**config.mk**
```make
export PLATFORM = asap7
export DESIGN_NAME = log2_seq
export DESIGN_NICKNAME = d
export VERILOG_FILES = /design/src/rtl/log2_pkg.sv /design/src/rtl/lead_one_det.sv /design/src/rtl/qmult.sv /design/src/rtl/log2_seq.sv
export SDC_FILE = /design/constraint.sdc
export NUM_CORES = 1
export LEC_CHECK = 0
export ABC_AREA = 0
export BUFFER_PORTS_ARGS = -buffer_cell BUFx2_ASAP7_75t_R
export CELL_PAD_IN_SITES_DETAIL_PLACEMENT = 1
export CELL_PAD_IN_SITES_GLOBAL_PLACEMENT = 1
export CORE_MARGIN = 1
export CORE_UTILIZATION = 35
export CORNER = BC
export CTS_CLUSTER_SIZE = 16
export DETAILED_ROUTE_END_ITERATION = 8
export GPL_ROUTABILITY_DRIVEN = 0
export PLACE_DENSITY = 0.72
export SLEW_MARGIN = 20
export SYNTH_ARGS = -nofsm -noshare
export SYNTH_HDL_FRONTEND = slang
export SYNTH_HIERARCHICAL = 1
export SYNTH_MINIMUM_KEEP_SIZE = 0
export SYNTH_SLANG_ARGS = --single-unit
```
**constraint.sdc**
```tcl
# times in ps, capacitances in fF
create_clock -name clk -period 676 [get_ports clk]
set_clock_uncertainty 20 [all_clocks]
set_input_delay 33.8 -clock clk [delete_from_list [all_inputs] [get_ports clk]]
set_output_delay 33.8 -clock clk [all_outputs]
set_load 0.5 [all_outputs]
```
**src/rtl/log2_pkg.sv**
```systemverilog
// Shared types and defaults for the sequential base-2 logarithm path.
package log2_pkg;

   localparam int N_DEF = 16;
   localparam int Q_DEF = 8;

   typedef enum logic [2:0] {
      IDLE = 3'd0,
      NORM = 3'd1,
      MUL  = 3'd2,
      ACC  = 3'd3,
      DONE = 3'd4
   } state_t;

   function automatic int iter_width(input int q);
      return $clog2(q + 1);
   endfunction

endpackage

```
**src/rtl/lead_one_det.sv**
```systemverilog
// Priority encoder: index of the highest set bit of vec, plus an all-zero flag.
module lead_one_det #(
   parameter int W  = 15,
   parameter int PW = 4
) (
   input  logic [W-1:0]  vec,
   output logic [PW-1:0] pos,
   output logic          zero
);

   always_comb begin
      pos  = '0;
      zero = 1'b1;
      for (int i = 0; i < W; i++) begin
         if (vec[i]) begin
            pos  = PW'(i);
            zero = 1'b0;
         end
      end
   end

endmodule

```
**src/rtl/qmult.sv**
```systemverilog
// Combinational sign-magnitude Q-format multiplier; output forced to zero when not enabled.
module qmult #(
   parameter int N = 16,
   parameter int Q = 8
) (
   input  logic [N-1:0] multiplicand,
   input  logic [N-1:0] multiplier,
   input  logic         ena,
   output logic [N-1:0] o_result,
   output logic         ovr
);

   logic [2*N-3:0] prod;
   logic [2*N-3:0] prod_shift;
   logic [N-2:0]   mag;
   logic           sign;

   always_comb begin
      prod       = (2*N-2)'(multiplicand[N-2:0]) * (2*N-2)'(multiplier[N-2:0]);
      prod_shift = prod >> Q;
      mag        = prod_shift[N-2:0];
      // A zero product is always reported as +0.
      sign       = (multiplicand[N-1] ^ multiplier[N-1]) && (mag != '0);
      o_result   = '0;
      ovr        = 1'b0;
      if (ena) begin
         o_result = {sign, mag};
         ovr      = |prod_shift[2*N-3:N-1];
      end
   end

endmodule

```
**src/rtl/log2_seq.sv**
```systemverilog
// Sequential log2 of a sign-magnitude Q-format operand via normalise + repeated squaring.
//
// state | meaning
// IDLE  | waiting for an operand, in_ready high
// NORM  | leading-one search, exponent and mantissa normalisation, error screening
// MUL   | qmult squares m into sq
// ACC   | shift one fraction bit in from sq, renormalise m, count iterations
// DONE  | result presented until out_ready
module log2_seq
   import log2_pkg::*;
#(
   parameter int N = N_DEF,
   parameter int Q = Q_DEF
) (
   input  logic         clk,
   input  logic         rst_n,
   input  logic         in_valid,
   output logic         in_ready,
   input  logic [N-1:0] in_x,
   output logic         out_valid,
   input  logic         out_ready,
   output logic [N-1:0] out_log,
   output logic         out_err,
   output logic         busy
);

   localparam int PW = $clog2(N - 1);
   localparam int IW = iter_width(Q);
   localparam int EW = PW + 2;

   state_t state, state_nxt;

   logic [N-1:0]          x_reg, x_nxt;
   logic [N-1:0]          m, m_nxt;
   logic [N-1:0]          sq, sq_nxt;
   logic [Q-1:0]          frac, frac_nxt;
   logic [IW-1:0]         iter, iter_nxt;
   logic signed [EW-1:0]  e, e_nxt;
   logic                  err, err_nxt;

   logic [PW-1:0]         p;
   logic                  mag_zero;
   logic [N-1:0]          m_norm;
   logic signed [EW-1:0]  e_norm;
   logic [N-1:0]          mult_res;
   logic                  mult_ovr;

   logic signed [N:0]     l_val;
   logic [N:0]            l_abs;
   logic [N-2:0]          l_mag;

   lead_one_det #(.W(N - 1), .PW(PW)) u_lod (
      .vec  (x_reg[N-2:0]),
      .pos  (p),
      .zero (mag_zero)
   );

   qmult #(.N(N), .Q(Q)) u_qmult (
      .multiplicand (m),
      .multiplier   (m),
      .ena          (state == MUL),
      .o_result     (mult_res),
      .ovr          (mult_ovr)
   );

   // Bring the leading one to bit Q so that m lands in [1,2); low bits fall off.
   always_comb begin
      e_norm = EW'(int'(p) - Q);
      if (int'(p) >= Q) begin
         m_norm = {1'b0, x_reg[N-2:0]} >> (int'(p) - Q);
      end else begin
         m_norm = {1'b0, x_reg[N-2:0]} << (Q - int'(p));
      end
   end

   always_comb begin
      state_nxt = state;
      x_nxt     = x_reg;
      m_nxt     = m;
      sq_nxt    = sq;
      frac_nxt  = frac;
      iter_nxt  = iter;
      e_nxt     = e;
      err_nxt   = err;
      unique case (state)
         IDLE: begin
            if (in_valid) begin
               x_nxt     = in_x;
               err_nxt   = 1'b0;
               state_nxt = NORM;
            end
         end
         NORM: begin
            frac_nxt = '0;
            iter_nxt = '0;
            if (mag_zero || x_reg[N-1]) begin
               err_nxt   = 1'b1;
               e_nxt     = '0;
               state_nxt = DONE;
            end else begin
               e_nxt     = e_norm;
               m_nxt     = m_norm;
               state_nxt = MUL;
            end
         end
         MUL: begin
            sq_nxt    = mult_res;
            err_nxt   = err | mult_ovr;
            state_nxt = ACC;
         end
         ACC: begin
            // sq in [2,4) means this fraction bit is 1 and sq is halved back into [1,2).
            frac_nxt = Q'({frac, sq[Q+1]});
            m_nxt    = sq[Q+1] ? (sq >> 1) : sq;
            iter_nxt = iter + IW'(1);
            state_nxt = (iter_nxt == IW'(Q)) ? DONE : MUL;
         end
         DONE: begin
            if (out_ready) state_nxt = IDLE;
         end
         default: state_nxt = IDLE;
      endcase
   end

   always_ff @(posedge clk or negedge rst_n) begin
      if (!rst_n) begin
         state <= IDLE;
         x_reg <= '0;
         m     <= '0;
         sq    <= '0;
         frac  <= '0;
         iter  <= '0;
         e     <= '0;
         err   <= 1'b0;
      end else begin
         state <= state_nxt;
         x_reg <= x_nxt;
         m     <= m_nxt;
         sq    <= sq_nxt;
         frac  <= frac_nxt;
         iter  <= iter_nxt;
         e     <= e_nxt;
         err   <= err_nxt;
      end
   end

   // Two's complement exponent.fraction, then folded into sign-magnitude.
   always_comb begin
      l_val = ((N+1)'(e) <<< Q) + $signed((N+1)'(frac));
      l_abs = l_val[N] ? (N+1)'(-l_val) : l_val;
      l_mag = l_abs[N-2:0];
   end

   assign in_ready  = (state == IDLE);
   assign busy      = (state != IDLE);
   assign out_valid = (state == DONE);
   assign out_err   = (state == DONE) && err;
   assign out_log   = ((state == DONE) && !err) ? {l_val[N] && (l_mag != '0), l_mag} : '0;

endmodule

```
==> results of run 1 <==
## kinds of logic (layout without fill, tap and decap cells)
logic type,count (synthesis),count (layout),synth area share
AOI/OAI and AO/OA,294,294,0.179
xor gates and xnor gates,114,114,0.0981
adders and majority gates,184,184,0.189
and+or+nand+nor,581,581,0.279
DFF,68,68,0.137
buffers and inverters,424,510,0.117
other,2,71,0.000466
## stage by stage
step                      cells  area, um2  hold WS [ps]  worst slack, ps
after floorplan            1736        191         -3.10            -11.8
after global placement     1905        197          19.0            -3.08
after detailed placement   1905        197          19.5            -12.1
after CTS                  1966        203         0.212             1.15
after global routing       1992        206          4.09            -15.9
final                      1992        206          5.95             8.97
## layout by cell type (no fill, tap or decap), drive strengths merged, types with 51 or more instances in the layout
master / count
INV: 335
AND2: 277
BUF: 173
FA: 157
AO21: 110
NOR2: 82
XNOR2: 73
DFFASRHQN: 68
TIEHI: 68
NAND2: 66
AND3: 51
## worst min-delay path, stage by stage
cell and delay, ps:
BUFx2 10, BUFx2 12, BUFx2 12, AO21x1 14
## cell type report
type,count,area share
clock buffer,9,0.00764
clock inverter,7,0.00537
inverter,330,0.0710
multi-input combinational,1173,0.681
sequential,68,0.125
tap,170,0.0240
tie,71,0.0151
timing repair buffer,164,0.0708
## what timing repair did
item                                    in CTS  in global routing
endpoints found under the setup margin       1                  2
gates resized for setup                      0                 10
endpoints found under the hold margin       50                  2
pin swaps                                    9                 37
hold buffers                                37                  1
setup buffers                                8                 25
cloned                                       0                  0
## per-layer routing
layer | vias to the layer above | global-route usage | part of all wire
M2 | 7843 | 0.184 | 0.39
M1 | 5098 | - | -
M3 | 489 | 0.172 | 0.54
M7 | - | 0 | 0
M4 | 35 | 0.00946 | 0.059
M5 | 0 | 0.00815 | 0.0088
M6 | 0 | 0 | 0
## path summary, 6_finish.rpt
check                           slack, ps  cells past startpoint                    end
worst min register to register         20                      1      m[12]$_DFFE_PN0P_
worst max-delay path                    9                     29        err$_DFFE_PN0P_
worst min-delay path                    6                      4  x_reg[10]$_DFFE_PN0P_
worst max register to register          9                     29        err$_DFFE_PN0P_
max in group asynchronous             539                      4     sq[14]$_DFFE_PN0P_
min in group asynchronous              11                      3  x_reg[10]$_DFFE_PN0P_
==> flow_summary.ini, run 1 <==
[run_status]
outcome = finished clean

[floorplanning]
die_w_um = 25.2
num_rows = 85
core_um2 = 530
die_h_um = 25.2
start_util = 0.354
dieArea_um2 = 633
ios = 40

[setup_path]
critPathRequiredTime_ps = 683
worstPathMaxFanout = 22
r2r-start = m[1]$_DFFE_PN0P_
path_class = flop to flop
cp-startpoint = m[1]$_DFFE_PN0P_
start_kind = flop
cpMostUsedCell = FAx1
crit_family = compound AO/OA/AOI/OAI gates
arrival_ps = 674
path_buf_inv = 7
crit_path_end_kind = flop
cpPeakStageDelay_ps = 46
crit_path_top_delay_cell = DFFASRHQNx1

[worst_hold_path]
hold_start = in_x[10]
min_path_type = input port to flop

[detailed_routing]
drt_iter0_markers = 310
postRouteAntennaNets = 0
vias = 13500
drcViolationCount = 0
routedWlPerCell_um = 2.01
firstDrtPassIters = 4
via_per_inst = 6.76
wl_mm = 4.00
wl_m4_um = 235
wl_m2_mm = 1.57
routed-wl-m3_mm = 2.16

[yosys]
synth_common_cells = INVx1, AND2x2, FAx1
ys.flop_type = DFFASRHQNx1
ys_top_cells_by_area = FAx1, DFFASRHQNx1, AND2x2, INVx1, XNOR2x2
netlist_instances = 1667
async_flop_share = 1.00
yosysWarnings = 34
synth.ff_latch_count = 68
postSynthAreaPerCell_um2 = 0.113
yosysTopAreaCellShare = 0.171
yosysMostFrequentCell = INVx1
syn_area_um2 = 188
yosysUniqueCellTypes = 51
seq_area_frac_synth = 0.137
yosysTopAreaCell = FAx1

[cells_and_area]
finalNetCount = 1994
drive_above_1_share = 0.405
multi_input_area_um2 = 140
n_fill_cell = 3413
final_util = 0.389
area_growth_syn_to_layout_pct = 9.79
insertedDiodeCount = 0
seq_area_um2 = 25.8

[sta]
finalHoldViolCount = 0
finalSetupTns_ps = 0
fin_crit_ps = 667
clock.fmax_mhz = 1500
finalMaxSlewViolations = 0
setup_viol = 0
maxSlewHeadroom = 0.402
post-route-period-util = 0.987
worst_pin_slew_ps = 191
rsz0062_at_grt = true

[clock_tree]
clockRootBuffer = BUFx8
clock-sinks = 68
clk_pin_slew_ps = 15
cts_buffers = 9
clock_latency_ps = 43
clock_path_buffers = 2
cts_tree = built
cts_max_level = 3

[placement]
dpl.hpwl_mm = 3.21
numPortBuffers = 36

[grt]
grt_pass1_wl_mm = 6.64
overflow = 0
grt_max_degree = 55
grt_util_all_layers = 0.0779
grt_pass1_vias = 13500

[job]
maxCapViolations = 0
Power of run 1 is not shown: default switching activity piles up to over one toggle a cycle in this logic, so the estimate is an artifact.
==> run 2, diff against run 1 <==
--- a/config.mk
+++ b/config.mk
@@ -9,7 +9,7 @@
 export BUFFER_PORTS_ARGS = -buffer_cell BUFx2_ASAP7_75t_R
 export CELL_PAD_IN_SITES_DETAIL_PLACEMENT = 1
 export CELL_PAD_IN_SITES_GLOBAL_PLACEMENT = 1
-export CORE_MARGIN = 1
+export CORE_MARGIN = 2
 export CORE_UTILIZATION = 35
 export CORNER = BC
 export CTS_CLUSTER_SIZE = 16
==> constraint.sdc (replaced) <==
# times in ps, capacitances in fF
create_clock -name clk -period 546 [get_ports clk]
set_clock_uncertainty 20 [all_clocks]
set_input_delay 27.3 -clock clk [delete_from_list [all_inputs] [get_ports clk]]
set_output_delay 27.3 -clock clk [all_outputs]
set_load 0.5 [all_outputs]
==> flow_summary.ini, run 2 (synthesized netlist as in run 1, its figures left out) <==
[detailed_routing]
postRouteAntennaNets = 0
drcViolationCount = 0
drt_iter0_markers = 351
routedWlPerCell_um = 2.02
via_per_inst = 6.72
firstDrtPassIters = 4
wl_mm = 4.38
vias = 14600

[clock_tree]
clockRootBuffer = BUFx8
cts_max_level = 3
clock_latency_ps = 44
clk_pin_slew_ps = 13
cts_buffers = 9
cts_tree = built
clock-sinks = 68
clock_path_buffers = 2

[sta]
maxSlewHeadroom = 0.562
rsz0062_at_grt = true
post-route-period-util = 1.21
layout_setup_ws_ps = -117
finalHoldViolCount = 0
clock.fmax_mhz = 1510
finalMaxSlewViolations = 0
holdWs_ps = 1.88
setup_viol = 17
worst_pin_slew_ps = 140
fin_crit_ps = 663

[setup_path]
path_class = flop to flop
cpPeakStageDelay_ps = 46
start_kind = flop
cpMostUsedCell = FAx1
crit_path_end_kind = flop
arrival_ps = 671
worstPathMaxFanout = 14
critPathRequiredTime_ps = 554
crit_path_top_delay_cell = DFFASRHQNx1

[run_status]
violations = setup timing
outcome = finished, violations left

[floorplanning]
ios = 40
dieArea_um2 = 738
start_util = 0.354
core_um2 = 530
num_rows = 85
die_w_um = 27.2
die_h_um = 27.2

[placement]
dp_slack_ps = -123
numPortBuffers = 36
dpl.hpwl_mm = 3.53

[cells_and_area]
finalNetCount = 2172
area_growth_syn_to_layout_pct = 18.4
n_fill_cell = 3513
drive_above_1_share = 0.458
final_cell_mix = INVx1, AND2x2, BUFx3
insertedDiodeCount = 0
mostFrequentLayoutCell = INVx1

[grt]
grt_pass1_wl_mm = 7.25
overflow = 0
grt_pass1_vias = 14600
grt_max_degree = 45
grt_util_all_layers = 0.0734

[job]
maxCapViolations = 0

[worst_hold_path]
min_path_type = input port to flop
[run 2: layout make-up]
cell class                 count  area [um2]  area share
multi-input combinational   1173         141       0.634
timing repair buffer         342        30.2       0.136
sequential                    68        25.8       0.116
inverter                     330        14.7      0.0660
tap                          170        4.96      0.0223
tie                           71        3.11      0.0140
clock buffer                   9        1.57     0.00708
clock inverter                 7        1.09     0.00492
[run 2: what timing repair did]
item | in CTS | in global routing
setup buffers | 25 | 12
endpoints found under the hold margin | 52 | 0
pin swaps | 72 | 38
endpoints found under the setup margin | 17 | 17
hold buffers | 54 | 0
gates resized for setup | 36 | 3
[run 2: final timing paths]
path                                    from                    to  slack, ps  cells after the start
min                                  in_x[0]  x_reg[0]$_DFFE_PN0P_          2                      4
max in group asynchronous              rst_n      m[6]$_DFFE_PN0P_        428                      5
max                         m[9]$_DFFE_PN0P_       err$_DFFE_PN0P_       -117                     28
min in group asynchronous              rst_n   iter[3]$_DFFE_PN0P_          7                      4
min reg2reg                m[15]$_DFFE_PN0P_     m[15]$_DFFE_PN0P_         25                      1
max reg2reg                 m[9]$_DFFE_PN0P_       err$_DFFE_PN0P_       -117                     28
[run 2: routing by layer]
layer  global-route usage  up-vias  wire length, um
M2                  0.167     8500             1650
M5                0.00722        0               38
M1                      -     5455                -
M7                      0        -                0
M4                 0.0104       36              285
M3                  0.166      581             2400
M6                      0        0                0
[run 2: metrics by stage]
stage / utilization / instance area, um2 / cells / TNS, ps
floorplan: - / 192 / 1736 / -1221
global placement: 0.398 / 211 / 2068 / -922
detailed placement: 0.398 / 211 / 2068 / -1046
CTS: 0.418 / 222 / 2162 / -770
global route: 0.419 / 222 / 2170 / -1359
finish: 0.419 / 222 / 2170 / -918
[run 2: worst max-delay path, delay by kind of cell (launching register included)]
kind	cells	cell delay, ps
compound gates	7	124
flops	1	46
buf+inv	9	131
simple gates	4	72
fa+ha+maj	6	199
xor+xnor	2	48
Power of run 2 is left out for the same reason.
==> run 3, diff against run 2 <==
--- a/config.mk
+++ b/config.mk
@@ -15,10 +15,9 @@
 export CTS_CLUSTER_SIZE = 16
 export DETAILED_ROUTE_END_ITERATION = 8
 export GPL_ROUTABILITY_DRIVEN = 0
-export PLACE_DENSITY = 0.72
+export HOLD_SLACK_MARGIN = 6.0
+export PLACE_DENSITY = 0.71
 export SLEW_MARGIN = 20
 export SYNTH_ARGS = -nofsm -noshare
 export SYNTH_HDL_FRONTEND = slang
-export SYNTH_HIERARCHICAL = 1
-export SYNTH_MINIMUM_KEEP_SIZE = 0
 export SYNTH_SLANG_ARGS = --single-unit
==> flow_summary.ini, run 3 <==
[yosys]
yosysTopAreaCellShare = 0.164
async_flop_share = 1.00
syn_area_um2 = 152
yosysMostFrequentCell = INVx1
synth_common_cells = INVx1, NOR2x1, XNOR2x2
postSynthAreaPerCell_um2 = 0.121
ys_top_cells_by_area = DFFASRHQNx1, FAx1, XNOR2x2, NOR2x1, XOR2x2
synth.ff_latch_count = 66
yosysTopAreaCell = DFFASRHQNx1
netlist_instances = 1263
yosysUniqueCellTypes = 47
yosysWarnings = 1
seq_area_frac_synth = 0.164
ys.flop_type = DFFASRHQNx1

[setup_path]
rr_endpoint = err$_DFFE_PN0P_
r2r-start = m[11]$_DFFE_PN0P_
path_class = flop to flop
arrival_ps = 651
crit_family = adder cells
crit_path_end_kind = flop
worstPathMaxFanout = 4
crit_path_top_delay_cell = DFFASRHQNx1
cpPeakStageDelay_ps = 46
rrSetupSlack_ps = -90
critPathRequiredTime_ps = 561
start_kind = flop
rr_worst_depth = 25
path_buf_inv = 7

[clock_tree]
clk_pin_slew_ps = 20
clockRootBuffer = BUFx4
cts_max_level = 3
clock-sinks = 66
clock_latency_ps = 51
cts_buffers = 9
cts_tree = built
clock_path_buffers = 2

[floorplanning]
die_h_um = 24.9
num_rows = 76
die_w_um = 24.9
dieArea_um2 = 618
start_util = 0.357
core_um2 = 427
ios = 40

[sta]
setup_viol = 12
clock.fmax_mhz = 1570
worst_pin_slew_ps = 158
holdWs_ps = 8.75
fin_crit_ps = 636
finalHoldViolCount = 0
finalMaxSlewViolations = 0
post-route-period-util = 1.16
maxSlewHeadroom = 0.506
layout_setup_ws_ps = -89.9
rsz0062_at_grt = true

[detailed_routing]
routedWlPerCell_um = 2.07
wl_mm = 3.75
wl_m4_um = 215
via_per_inst = 6.67
drt_iter0_markers = 201
firstDrtPassIters = 4
wl_m2_mm = 1.47
drcViolationCount = 0
routed-wl-m3_mm = 2.02
postRouteAntennaNets = 0
vias = 12100

[cells_and_area]
largest_reg_flops = 16
finalNetCount = 1762
drive_above_1_share = 0.480
area_growth_syn_to_layout_pct = 25.7
final_cell_mix = BUFx3, INVx1, NOR2x1
mostFrequentLayoutCell = BUFx3
final_util = 0.449
insertedDiodeCount = 0

[grt]
overflow = 0
grt_max_degree = 36
grt_pass1_vias = 11900
grt_util_all_layers = 0.0729
grt_pass1_wl_mm = 6.02

[run_status]
outcome = finished, violations left
violations = setup timing

[placement]
dpl.hpwl_mm = 2.96
dp_slack_ps = -93.1
numPortBuffers = 36

[job]
maxCapViolations = 0

[worst_hold_path]
min_path_type = input port to asynchronous set/reset pin
-- run 3: cell type report --
| cell class | instances | area [um2] |
|---|---|---|
| timing repair buffer | 388 | 34.2 |
| fill | 2851 | 235 |
| tie | 69 | 3.02 |
| clock inverter | 7 | 1.33 |
| inverter | 182 | 8.02 |
| multi-input combinational | 938 | 115 |
| sequential | 66 | 25.0 |
| tap | 152 | 4.43 |
| clock buffer | 9 | 0.919 |
-- run 3: worst max path at each step --
stage | endpoint | startpoint | cells past startpoint
after floorplan | err$_DFFE_PN0P_ | m[1]$_DFFE_PN0P_ | 24
after global placement | err$_DFFE_PN0P_ | m[4]$_DFFE_PN0P_ | 23
after detailed placement | err$_DFFE_PN0P_ | m[4]$_DFFE_PN0P_ | 21
after CTS | err$_DFFE_PN0P_ | m[1]$_DFFE_PN0P_ | 24
after global routing | err$_DFFE_PN0P_ | m[4]$_DFFE_PN0P_ | 23
final | err$_DFFE_PN0P_ | m[11]$_DFFE_PN0P_ | 25
-- run 3: per-layer routing --
metal,track usage,vias up,part of all wire
M7,0,-,0
M6,0,0,0
M5,0.00917,0,0.011
M4,0.00866,44,0.057
M3,0.163,476,0.54
M2,0.168,6966,0.39
M1,-,4595,-
-- run 3: kinds of logic (layout without fill, tap and decap cells) --
| group | count (synthesis) | in the layout | share of synthesized area |
|---|---|---|---|
| AOI/OAI and AO/OA | 238 | 238 | 0.177 |
| xor gates and xnor gates | 155 | 155 | 0.163 |
| adders and majority gates | 142 | 142 | 0.164 |
| buffers and inverters | 257 | 586 | 0.0930 |
| DFF | 66 | 66 | 0.164 |
| other | 2 | 69 | 0.000574 |
| and+or+nand+nor | 403 | 403 | 0.237 |
-- run 3: worst min-delay path: stages --
cell and delay [ps]:
BUFx2 10, BUFx2 12, BUFx2 12, BUFx2 13, BUFx3 32
-- run 3: repair_timing --
item / in CTS / in global routing
endpoints found under the setup margin: 12 / 13
hold buffers: 73 / 0
setup buffers: 35 / 14
pin swaps: 63 / 43
hold endpoints to repair: 49 / 0
resized for setup: 32 / 7
-- run 3: per-stage QoR --
stage	setup TNS, ps	std cells	instance area, um2
after CTS	-504	1799	190
after global placement	-487	1675	178
after global routing	-846	1811	192
after floorplan	-268	1330	157
after detailed placement	-534	1675	178
final	-602	1811	192
Power of run 3 is left out for the same reason.
